<file path="config.mk">
export PLATFORM = asap7
export DESIGN_NAME = arb_requester
export DESIGN_NICKNAME = d
export VERILOG_FILES = /design/src/rtl/arb_requester_pkg.sv /design/src/rtl/arb_req_fifo.sv /design/src/rtl/arb_requester.sv
export SDC_FILE = /design/constraint.sdc
export NUM_CORES = 1
export LEC_CHECK = 0
export ABC_AREA = 0
export ABC_CLOCK_PERIOD_IN_PS = 400
export BUFFER_PORTS_ARGS = -buffer_cell BUFx3_ASAP7_75t_R
export CORE_UTILIZATION = 45
export CORNER = BC
export CTS_CLUSTER_DIAMETER = 8
export DETAILED_ROUTE_END_ITERATION = 8
export PLACE_DENSITY_LB_ADDON = 0.15
export SLEW_MARGIN = 0
export SYNTH_ARGS = -nofsm -noshare
export SYNTH_HDL_FRONTEND = slang
export SYNTH_SLANG_ARGS = --single-unit
</file>
<file path="constraint.sdc">
# times in ps, capacitances in fF
create_clock -name clk -period 400 [get_ports clk]
set_clock_uncertainty 20 [all_clocks]
set_input_delay 100 -clock clk [delete_from_list [all_inputs] [get_ports clk]]
set_output_delay 100 -clock clk [all_outputs]
set_load 1 [all_outputs]
</file>
<file path="src/rtl/arb_requester_pkg.sv">
// Shared definitions for the arbiter requester block.
//   state_t    : transfer FSM states (IDLE, XFER, ACK)
//   NUM_CH     : number of requesting channels
//   LEN_W_DEF  : default width of a job length field
//   onehot_idx : index of the set bit in a one-hot channel vector
package arb_requester_pkg;

  localparam int NUM_CH    = 4;
  localparam int LEN_W_DEF = 4;

  typedef enum logic [1:0] {
    IDLE = 2'd0,
    XFER = 2'd1,
    ACK  = 2'd2
  } state_t;

  // Only meaningful when v is one-hot; the caller qualifies that separately.
  function automatic logic [1:0] onehot_idx(input logic [NUM_CH-1:0] v);
    logic [1:0] idx;
    idx = '0;
    for (int i = 0; i < NUM_CH; i++) begin
      if (v[i]) idx = 2'(i);
    end
    return idx;
  endfunction

endpackage

</file>
<file path="src/rtl/arb_req_fifo.sv">
// Per-channel job-length FIFO.
//   clk, rst   : clock, asynchronous active-low reset
//   push       : enqueue strobe, push_len is the job length to store
//   pop        : dequeue strobe (ignored when empty)
//   head       : length at the front of the queue
//   empty      : queue holds no jobs
//   overflow   : sticky, set when a push is dropped because the queue is full
module arb_req_fifo
  import arb_requester_pkg::*;
#(
  parameter int DEPTH = 2,
  parameter int LEN_W = LEN_W_DEF
) (
  input  logic             clk,
  input  logic             rst,
  input  logic             push,
  input  logic [LEN_W-1:0] push_len,
  input  logic             pop,
  output logic [LEN_W-1:0] head,
  output logic             empty,
  output logic             overflow
);

  localparam int PTR_W = $clog2(DEPTH);
  localparam int CNT_W = PTR_W + 1;

  logic [LEN_W-1:0] mem [DEPTH];
  logic [PTR_W-1:0] wr_ptr;
  logic [PTR_W-1:0] rd_ptr;
  logic [CNT_W-1:0] count;
  logic             full;
  logic             do_pop;
  logic             do_push;

  assign empty   = (count == '0);
  assign full    = (count == CNT_W'(DEPTH));
  assign do_pop  = pop && !empty;
  // A simultaneous pop frees the slot, so a push to a full queue still lands.
  assign do_push = push && (!full || do_pop);
  assign head    = mem[rd_ptr];

  always_ff @(posedge clk or negedge rst) begin
    if (!rst) begin
      wr_ptr   <= '0;
      rd_ptr   <= '0;
      count    <= '0;
      overflow <= 1'b0;
    end else begin
      if (do_push) wr_ptr <= wr_ptr + PTR_W'(1);
      if (do_pop)  rd_ptr <= rd_ptr + PTR_W'(1);
      case ({do_push, do_pop})
        2'b10:   count <= count + CNT_W'(1);
        2'b01:   count <= count - CNT_W'(1);
        default: count <= count;
      endcase
      if (push && !do_push) overflow <= 1'b1;
    end
  end

  // Storage needs no reset: entries are only read once the pointers mark them valid.
  always_ff @(posedge clk) begin
    if (do_push) mem[wr_ptr] <= push_len;
  end

endmodule

</file>
<file path="src/rtl/arb_requester.sv">
// Four-channel job requester sitting in front of a round-robin arbiter.
// Each channel queues job lengths; a non-empty queue raises req. On a legal
// one-hot grant the owner streams `length` data beats, then pulses ack and
// retires the job.
//   clk, rst   : clock, asynchronous active-low reset
//   push       : per-channel enqueue strobe; push_len[i*LEN_W +: LEN_W] is the length
//   req        : per-channel request to the arbiter (queue non-empty)
//   grant      : arbiter grant, combinational from req
//   ack        : one-cycle transfer-complete pulse
//   bus_valid  : data beat active; bus_owner is the beat's channel
//   bus_last   : final beat of the job
//   overflow   : sticky per-channel dropped-push flag
//   grant_err  : sticky flag for a grant that is not one-hot or not requested
module arb_requester
  import arb_requester_pkg::*;
#(
  parameter int DEPTH = 2,
  parameter int LEN_W = LEN_W_DEF
) (
  input  logic                    clk,
  input  logic                    rst,
  input  logic [NUM_CH-1:0]       push,
  input  logic [NUM_CH*LEN_W-1:0] push_len,
  output logic [NUM_CH-1:0]       req,
  input  logic [NUM_CH-1:0]       grant,
  output logic                    ack,
  output logic                    bus_valid,
  output logic [1:0]              bus_owner,
  output logic                    bus_last,
  output logic [NUM_CH-1:0]       overflow,
  output logic                    grant_err
);

  state_t            state, state_n;
  logic [1:0]        owner, owner_n;
  logic [LEN_W-1:0]  cnt, cnt_n;
  logic              err_set;
  logic [NUM_CH-1:0] pop;
  logic [NUM_CH-1:0] empty;
  logic [LEN_W-1:0]  head [NUM_CH];

  logic              grant_onehot;
  logic              grant_legal;
  logic              grant_bad;
  logic [1:0]        sel;
  logic [LEN_W-1:0]  sel_len;

  for (genvar i = 0; i < NUM_CH; i++) begin : g_fifo
    arb_req_fifo #(
      .DEPTH (DEPTH),
      .LEN_W (LEN_W)
    ) u_fifo (
      .clk      (clk),
      .rst      (rst),
      .push     (push[i]),
      .push_len (push_len[i*LEN_W +: LEN_W]),
      .pop      (pop[i]),
      .head     (head[i]),
      .empty    (empty[i]),
      .overflow (overflow[i])
    );
  end

  assign req = ~empty;

  assign grant_onehot = (grant != '0) && ((grant & (grant - NUM_CH'(1))) == '0);
  assign grant_legal  = grant_onehot && ((grant & ~req) == '0);
  assign grant_bad    = (grant != '0) && !grant_legal;
  assign sel          = onehot_idx(grant);
  assign sel_len      = head[sel];

  always_ff @(posedge clk or negedge rst) begin
    if (!rst) begin
      state     <= IDLE;
      owner     <= '0;
      cnt       <= '0;
      grant_err <= 1'b0;
    end else begin
      state <= state_n;
      owner <= owner_n;
      cnt   <= cnt_n;
      if (err_set) grant_err <= 1'b1;
    end
  end

  always_comb begin
    state_n = state;
    owner_n = owner;
    cnt_n   = cnt;
    err_set = 1'b0;
    pop     = '0;
    case (state)
      IDLE: begin
        if (grant_legal) begin
          owner_n = sel;
          // A zero-length job still moves one beat.
          cnt_n   = (sel_len == '0) ? LEN_W'(1) : sel_len;
          state_n = XFER;
        end else if (grant_bad) begin
          err_set = 1'b1;
        end
      end
      XFER: begin
        cnt_n = cnt - LEN_W'(1);
        if (cnt == LEN_W'(1)) state_n = ACK;
      end
      ACK: begin
        pop[owner] = 1'b1;
        state_n    = IDLE;
      end
      default: state_n = IDLE;
    endcase
  end

  // Outputs decode directly from state so reset clears them immediately.
  assign ack       = (state == ACK);
  assign bus_valid = (state == XFER);
  assign bus_last  = (state == XFER) && (cnt == LEN_W'(1));
  assign bus_owner = owner;

endmodule

</file>
==> out/qor.txt, run 1 <==
Worst Reg-to-Reg Cells -> 6
predominant post-synthesis flop cell -> DFFHQNx1
drt pass-1 iters -> 3
RR Endpoint -> g_fifo[3].u_fifo.mem[1][2]
Ports -> 40
clk buf depth -> 2
MaxCap Viol Count -> 0
Synth area leader -> DFFASRHQNx1
Worst Tran Pin Value -> 71.3 ps
die height -> 12.1 um
post-CTS sizing -> 0
H-tree Lvls -> 3
Fin Setup TNS -> 0 ps
FF-to-FF Start -> state[0]
RSZ-0062 raised after global routing -> false
WP buf/inv -> 3
# hold bufs at CTS -> 0
largest net degree at the start of global routing -> 30
distinct cell type count after synthesis -> 32
first-pass GRT wire length -> 1290 um
top post-synthesis cells by count -> AO21x1 (56), INVx1 (40), NOR2x1 (40)
drt wl/cell -> 1.56 um
number of buffers created by CTS -> 9
share of the synthesized area in the top cell type -> 23.9%
Post-DP Area -> 51.6 sq um
Vias -> 3,063
P&R area growth vs syn -> 14.7%
mapped cell area -> 46.1 sq um
Relative slew margins -> 77.7%
Synth Instances -> 349
share of cells above drive strength 1 -> 28.4%
worst hold start -> g_fifo[2].u_fifo.overflow
DR vias/cell -> 6.25
Yosys Warn Count -> 1
Slowest-stage cell, CP -> DFFASRHQNx1
die area -> 147 sq um
Site Rows -> 37
WP data arrival -> 204 ps
Final Max Tran Viols -> 0
Critical Path Fanout Max -> 6
post-layout util -> 52.6%
setup bufs post-CTS -> 0
Worst Hold Endpoint -> g_fifo[2].u_fifo.overflow
Synth Area per Inst -> 0.132 sq um
Fill cells -> 558
status -> finished clean
worst min-delay path category -> flop to flop
period utilisation layout -> 80.9%
Peak VDD IR -> 4.63 mV
antenna fix cells -> 0
PwrDens -> 21,900 nW/um^2
Area contributors post-synth -> DFFASRHQNx1 (24%), DFFHQNx1 (20%), AO21x1 (11%), NOR2x1 (7.6%), NAND2x1 (4.6%)
post-route cell area -> 52.8 sq um
grt total ovfl -> 0
WL final -> 764 um
Placer Congestion -> 0.567
crit start category -> flop
Setup Crit Path Kind -> flop to output pin
core area -> 100 sq um
Final min period -> 324 ps
port bufs -> 39
latest clock arrival within the worst-skew pair -> 45 ps
Post-DP HPWL -> 595 um
hold path depth -> 1
Global Route Usage Sum -> 6.71%
Initial Util -> 45.9%
CP delay by family, top -> flip-flops
CTS tree -> done
ys async rst share -> 47.5%
Max Clock Freq -> 3090 MHz
Worst setup EP type -> output pin
count leader, synth -> AO21x1
CTS sink cnt -> 61
sequential area share after synthesis -> 44.1%
Clock Tree Root -> BUFx2
critical path required time -> 280 ps
FF-to-FF setup slack -> 143 ps
Initial DRC Count -> 93
Final Hold Vio Count -> 0
post-route ant nets -> 0
number of synthesized register bits -> 61
vias in the first global route -> 2,805
Cell Chain, Critical Path -> INVx2 -> NAND2x1 -> INVx1 -> AND2x2 -> BUFx3
static leakage -> 28.5 nW
Layout Nets -> 437
slowest stage delay, CP -> 62 ps
DR DRC count -> 0
Die W -> 12.1 um
final setup vio count -> 0
clock slew at reported path FFs -> 22 ps
-- final cells by class --
| type | instances | area, sq um | area share (%) |
|---|---|---|---|
| Clock buffer | 14 | 1.15 | 2.18 |
| Clock inverter | 2 | 0.117 | 0.221 |
| Inverter | 43 | 1.92 | 3.64 |
| Multi-Input combinational cell | 228 | 22.5 | 42.5 |
| Sequential cell | 61 | 20.3 | 38.5 |
| Tap cell | 74 | 2.16 | 4.09 |
| Tie cell | 29 | 1.27 | 2.40 |
| Timing Repair Buffer | 39 | 3.41 | 6.46 |
-- cells in the final DEF (no fill, tap or decap) --
master	synthesis	layout
AO21x1	56	56
INVx1	40	41
NOR2x1	40	40
BUFx3	4	39
DFFHQNx1	32	32
DFFASRHQNx1	29	29
TIEHIx1	1	29
NAND2x1	24	24
OA211x2	14	14
OA21x2	13	13
OR2x2	11	11
BUFx2	11	11
AND2x2	10	10
OR3x1	9	9
AND3x1	8	8
OAI21x1	7	7
XNOR2x2	7	7
AOI21x1	6	6
OR4x1	5	5
AO32x1	5	5
INVx2	3	3
BUFx4f	0	3
AND4x1	2	2
NAND3x1	2	2
XOR2x2	2	2
NOR3x2	1	1
AO33x2	1	1
AO221x1	1	1
OR3x2	1	1
AOI22x1	1	1
OR4x2	1	1
NOR3x1	1	1
INVx3	0	1
-- sequential cells by signal (all words and copies together) (netlist names) --
| signal | count |
|---|---|
| g_fifo.u_fifo.mem | 32 |
| g_fifo.u_fifo.count | 8 |
| cnt | 4 |
| g_fifo.u_fifo.overflow | 4 |
| g_fifo.u_fifo.rd_ptr | 4 |
| g_fifo.u_fifo.wr_ptr | 4 |
| bus_owner | 2 |
| state | 2 |
| grant_err | 1 |
-- routing by layer --
layer	wire, um	share of wire, %	GRT usage, %
M2	336	44	16.0
M3	351	46	12.0
M4	41	5.4	2.30
M5	34	4.5	2.96
M6	0	0	0
M7	0	0	0
-- worst register-to-register path: cells and delay by family, from the launching register on --
| family | cells | stage delay, ps |
|---|---|---|
| compound gates | 1 | 17 |
| flops | 1 | 62 |
| buf+inv | 1 | 18 |
| simple gates | 4 | 132 |
-- worst max path at each step --
stage              from        to  depth (start not counted)
2_1_floorplan  grant[3]    cnt[1]                          7
3_3_place_gp   grant[3]    cnt[1]                          7
3_5_place_dp   grant[3]    cnt[1]                          7
4_1_cts        state[0]  bus_last                          5
5_1_grt        state[0]  bus_last                          5
6_report       state[0]  bus_last                          5
-- stage by stage --
| stage | power, mW | cells | setup WS (ps) | hold WS (ps) |
|---|---|---|---|---|
| 2_1_floorplan | 0.965 | 377 | 121 | 15.8 |
| 3_3_place_gp | 1.03 | 474 | 109 | 17.1 |
| 3_5_place_dp | 1.03 | 474 | 106 | 17.4 |
| 4_1_cts | 1.17 | 490 | 75.8 | 17.8 |
| 5_1_grt | 1.21 | 490 | 64.9 | 19.8 |
| 6_report | 1.16 | 490 | 76.3 | 17.1 |
-- logic make-up (layout without fill, tap and decap cells) --
kind of cell | after synthesis | in the layout | share of synthesized area (%)
buffers and inverters | 59 | 98 | 7.00
XOR/XNOR | 9 | 9 | 3.13
AO/OA/AOI/OAI | 104 | 104 | 22.6
other | 1 | 29 | 0.0950
flip-flops | 61 | 61 | 44.1
AND/OR/NAND/NOR | 115 | 115 | 23.1
-- power breakdown --
| part | leakage [nW] | total (mW) | internal [mW] | switching, mW |
|---|---|---|---|---|
| registers | 8.37 | 0.526 | 0.405 | 0.121 |
| logic | 19.3 | 0.495 | 0.274 | 0.221 |
| clock network | 0.805 | 0.137 | 0.0558 | 0.0808 |
| total | 28.5 | 1.16 | 0.735 | 0.423 |
Note: power is estimated with default switching activity, not from simulation.
==> run 2: changes to the inputs <==
Settings changed: ABC_CLOCK_PERIOD_IN_PS 400 to 320.
Clock period 400 ps to 320 ps, I/O delays scaled along.
==> out/qor.txt, run 2 (synthesis results as in run 1) <==
status -> finished clean
CTS tree -> done
antenna fix cells -> 0 (unchanged)
Max Clock Freq -> 3300 MHz
PwrDens -> 27,800 nW/um^2 (+27%)
max reg flops -> 32 (unchanged)
final setup vio count -> 0 (unchanged)
clk buf depth -> 2 (unchanged)
drt pass-1 iters -> 3 (unchanged)
setup bufs post-CTS -> 0 (unchanged)
Setup WS pre-CTS -> 47.2 ps (-58.4 ps)
Overall Power -> 1.47 mW (+27%)
Relative slew margins -> 78.1% (+0.40 points)
P&R area growth vs syn -> 15.2%
Peak VDD IR -> 6.17 mV (+33%)
Fill cells -> 588 (+5.4%)
CP delay by family, top -> flip-flops
die area -> 147 sq um (unchanged)
Worst Tran Pin Value -> 70.1 ps (-1.29 ps)
critical path required time -> 220 ps (-60 ps)
Worst Slack Setup Final -> 17.1 ps (-59.2 ps)
Post-DP HPWL -> 595 um (-0.12%)
share of cells above drive strength 1 -> 28.6% (+0.24 points)
Ports -> 40 (unchanged)
largest net degree at the start of global routing -> 30 (unchanged)
footprint of the multi-input gates -> 22.5 sq um (unchanged)
Site Rows -> 37 (unchanged)
post-layout util -> 52.9% (+0.22 points)
Inst Count DP -> 474 (unchanged)
Final Max Tran Viols -> 0 (unchanged)
Final Hold Vio Count -> 0 (unchanged)
most frequent cells in the layout -> AO21x1 (56), INVx1 (40), NOR2x1 (40)
DR vias/cell -> 6.38 (+2.1%)
MaxCap Viol Count -> 0 (unchanged)
slowest stage delay, CP -> 61 ps (about the same)
crit start category -> flop
WP buf/inv -> 3 (unchanged)
largest registers -> g_fifo.u_fifo.mem x32, g_fifo.u_fifo.count x8
static leakage -> 28.7 nW (+0.84%)
register area -> 20.3 sq um (unchanged)
WL final -> 761 um (-0.39%)
drt wl/cell -> 1.55 um (-0.39%)
Layout Nets -> 437 (unchanged)
RSZ-0062 raised after global routing -> false
WP data arrival -> 203 ps (about the same)
worst min-delay path category -> flop to flop
Clock Tree Root -> BUFx2
post-CTS sizing -> 0 (unchanged)
Setup Crit Path Kind -> flop to output pin
first-pass GRT wire length -> 1290 um (about the same)
Slowest-stage cell, CP -> DFFASRHQNx1
Fin Setup TNS -> 0 ps (unchanged)
Cell Chain, Critical Path -> INVx2 -> NAND2x1 -> INVx1 -> AND2x2 -> BUFx3
Die W -> 12.1 um (unchanged)
H-tree Lvls -> 3 (unchanged)
die height -> 12.1 um (unchanged)
clock slew at reported path FFs -> 20 ps (-2 ps)
number of buffers created by CTS -> 9 (unchanged)
Critical Path Fanout Max -> 6 (unchanged)
# hold bufs at CTS -> 0 (unchanged)
port bufs -> 39 (unchanged)
Worst setup EP type -> output pin
Vias -> 3,127 (+2.1%)
latest clock arrival within the worst-skew pair -> 44 ps (about the same)
post-route ant nets -> 0 (unchanged)
CTS sink cnt -> 61 (unchanged)
period utilisation layout -> 94.7%
commonest non-fill, non-tap cell in the layout -> AO21x1
Final Non-Filler Cells -> 490 (unchanged)
vias in the first global route -> 2,937 (+4.7%)
largest reg by FF count -> g_fifo.u_fifo.mem
Placer Congestion -> 0.563 (-0.74%)
core area -> 100 sq um (unchanged)
Final min period -> 303 ps
Global Route Usage Sum -> 6.70% (-0.016 points)
Initial DRC Count -> 98 (+5.4%)
DR DRC count -> 0 (unchanged)
Initial Util -> 45.9% (unchanged)
grt total ovfl -> 0 (unchanged)
==> run 2: cell count changes in the layout (fill, tap and decap cells not counted) <==
cell	change
BUFx12	+1
INVx3	-1
BUFx4	+1
INVx1	-1
==> run 2: area by class of cell <==
| cell class | count | share of cell area (%) |
|---|---|---|
| multi-input combinational | 228 | 42.4 |
| clock buffer | 16 | 2.80 |
| inverter | 43 | 3.63 |
| sequential | 61 | 38.3 |
| timing repair buffer | 39 | 6.43 |
| tie | 29 | 2.39 |
| tap | 74 | 4.07 |
==> run 2: worst reg2reg max path: cells and delay by family (launching register included) <==
family	cells	stage delay, ps
AO/OA/AOI/OAI	1	17
buffers and inverters	1	19
flip-flops	1	61
AND/OR/NAND/NOR	4	131
==> run 2: worst paths after layout <==
check | from | to | slack [ps] | cells after the start
max in group asynchronous | rst | g_fifo[3].u_fifo.overflow | 240 | 1
max | state[0] | bus_last | 17 | 5
min reg2reg | grant_err | grant_err | 17 | 1
min in group asynchronous | rst | g_fifo[0].u_fifo.overflow | 19 | 1
min | grant_err | grant_err | 17 | 1
max reg2reg | state[0] | g_fifo[3].u_fifo.mem[1][2] | 66 | 6
==> run 2: power breakdown <==
group	internal (mW)	switching [mW]
Sequential	0.506	0.151
Clock	0.0956	0.0984
Combinational	0.343	0.277
Total	0.945	0.527
==> run 2: layer usage <==
metal	vias to the layer above	routed length [um]	global-route usage, %
M1	1256	-	-
M2	1721	326	15.7
M3	118	353	12.4
M4	32	48	2.32
M5	0	32	2.54
M6	0	0	0
M7	-	0	0
==> run 2: per-stage QoR <==
stage                     instance area (sq um)  hold WS, ps
after floorplan                            47.3         15.8
after global placement                     51.6         17.0
after detailed placement                   51.6         17.5
after CTS                                  53.0         17.7
after global routing                       53.0         17.8
final                                      53.0         17.2
==> run 3: changes to the inputs <==
Settings changed: ABC_CLOCK_PERIOD_IN_PS 320 to 280.
Clock period 320 ps to 280 ps, I/O delays scaled along.
==> out/qor.txt, run 3 (synthesis results as in run 1) <==
Vias -> 3,081 (-1.5%)
Final Hold Vio Count -> 0 (unchanged)
Critical Path Fanout Max -> 6 (unchanged)
DR vias/cell -> 6.24 (-2.3%)
H-tree Lvls -> 3 (unchanged)
crit start category -> flop
largest net degree at the start of global routing -> 30 (unchanged)
Layout Nets -> 441 (+0.92%)
CTS sink cnt -> 61 (unchanged)
most frequent cells in the layout -> AO21x1 (56), BUFx3 (43), NOR2x1 (40)
Fill cells -> 548 (-6.8%)
port bufs -> 39 (unchanged)
Initial DRC Count -> 49 (-50%)
grt total ovfl -> 0 (unchanged)
Die W -> 12.1 um (unchanged)
Peak VDD IR -> 7.39 mV (+20%)
MaxCap Viol Count -> 0 (unchanged)
core area -> 100 sq um (unchanged)
Clock Tree Root -> BUFx2
post-route cell area -> 53.4 sq um (+0.66%)
period utilisation layout -> 93.6%
share of cells above drive strength 1 -> 29.5% (+0.92 points)
Placer Congestion -> 0.567 (+0.69%)
largest reg by FF count -> g_fifo.u_fifo.mem
antenna fix cells -> 0 (unchanged)
drt wl/cell -> 1.56 um (+0.62%)
P&R area growth vs syn -> 15.9%
vias in the first global route -> 2,850 (-3.0%)
clk buf depth -> 2 (unchanged)
drt pass-1 iters -> 3 (unchanged)
FF-to-FF setup slack -> 37 ps (-28 ps)
die area -> 147 sq um (unchanged)
die height -> 12.1 um (unchanged)
post-route ant nets -> 0 (unchanged)
crit path from -> state[0]
Worst Reg-to-Reg Cells -> 6 (unchanged)
Final Non-Filler Cells -> 494 (+0.82%)
Final min period -> 262 ps
critical path required time -> 190 ps (-30 ps)
RR Endpoint -> g_fifo[3].u_fifo.mem[1][2]
Post-DP Area -> 51.8 sq um (+0.51%)
clock slew at reported path FFs -> 21 ps (about the same)
Inst Count DP -> 477 (+0.63%)
number of buffers created by CTS -> 9 (unchanged)
worst min-delay path category -> primary input to asynchronous set/reset pin
Final Max Tran Viols -> 0 (unchanged)
Initial Util -> 45.9% (unchanged)
first-pass GRT wire length -> 1270 um (-1.7%)
status -> finished clean
Max Clock Freq -> 3810 MHz
WL final -> 772 um (+1.4%)
Post-DP HPWL -> 602 um (+1.2%)
latest clock arrival within the worst-skew pair -> 45 ps (about the same)
Setup Crit Path Kind -> flop to output pin
Fin Setup TNS -> 0 ps (unchanged)
Relative slew margins -> 76.9% (-1.2 points)
final setup vio count -> 0 (unchanged)
RSZ-0062 raised after global routing -> false
Global Route Usage Sum -> 6.68% (-0.018 points)
Site Rows -> 37 (unchanged)
largest registers -> g_fifo.u_fifo.mem x32, g_fifo.u_fifo.count x8
Worst setup EP type -> output pin
FF-to-FF Start -> state[1]
PwrDens -> 31,800 nW/um^2 (+15%)
Ports -> 40 (unchanged)
DR DRC count -> 0 (unchanged)
commonest non-fill, non-tap cell in the layout -> AO21x1
CTS tree -> done
WP data arrival -> 172 ps (-31 ps)
max reg flops -> 32 (unchanged)
end of the critical path -> bus_last
Worst Tran Pin Value -> 74.0 ps (+3.99 ps)
static leakage -> 29.1 nW (+1.3%)
# hold bufs at CTS -> 0 (unchanged)
[run 3: cell types whose count changed in the layout (fill, tap and decap cells not counted)]
cell | before | now
BUFx8 | 0 | 1
BUFx2 | 11 | 13
INVx2 | 3 | 4
BUFx3 | 39 | 43
BUFx4 | 1 | 0
INVx1 | 40 | 39
BUFx4f | 3 | 1
[run 3: metal layers]
| metal | vias up | wire length, um | track usage (%) |
|---|---|---|---|
| M7 | - | 0 | 0 |
| M6 | 0 | 0 | 0 |
| M5 | 0 | 41 | 3.75 |
| M4 | 38 | 53 | 2.11 |
| M3 | 131 | 348 | 12.0 |
| M2 | 1648 | 329 | 15.3 |
| M1 | 1264 | - | - |
[run 3: cell type report]
class                      count  area (sq um)  area share, %
clock buffer                  16          1.47           2.76
timing repair buffer          43          3.76           7.05
inverter                      43          1.94           3.63
sequential                    61          20.3           38.1
tap                           74          2.16           4.04
multi-input combinational    228          22.5           42.1
tie                           29          1.27           2.38
[run 3: report_power, final]
part / internal [mW] / total [mW] / switching, mW / leakage (nW)
sequential: 0.579 / 0.738 / 0.159 / 8.37
combinational: 0.403 / 0.739 / 0.336 / 19.7
clock: 0.109 / 0.221 / 0.112 / 1.03
total: 1.09 / 1.70 / 0.606 / 29.1
[run 3: what timing repair did]
action	CTS	global route
endpoints found under the setup margin	1	1
gates cloned	0	0
gates resized for setup	0	1
hold endpoints to repair	0	0
setup buffers	1	0
[run 3: how the worst min path moves through the flow]
stage	start	to	slack, ps
after floorplan	g_fifo[2].u_fifo.overflow	g_fifo[2].u_fifo.overflow	16
after global placement	g_fifo[2].u_fifo.overflow	g_fifo[2].u_fifo.overflow	17
after detailed placement	g_fifo[2].u_fifo.overflow	g_fifo[2].u_fifo.overflow	17
after CTS	rst	g_fifo[0].u_fifo.wr_ptr	8
after global routing	rst	g_fifo[0].u_fifo.wr_ptr	5
final	rst	g_fifo[0].u_fifo.overflow	8
[run 3: critical path: stages, from the launching register on]
cell and delay (ps):
DFFASRHQNx1 47, INVx2 13, NAND2x1 20, INVx2 16, AND2x2 19, BUFx3 12
[run 3: metrics by stage]
stage	util [%]	power, mW	hold WS, ps	setup slack [ps]
detailed placement	51.6	1.49	17.2	16.4
CTS	53.2	1.70	8.22	8.81
finish	53.2	1.70	8.32	17.9
global placement	51.6	1.48	17.0	19.2
global route	53.2	1.76	4.94	9.29
floorplan	-	1.38	15.8	31.2
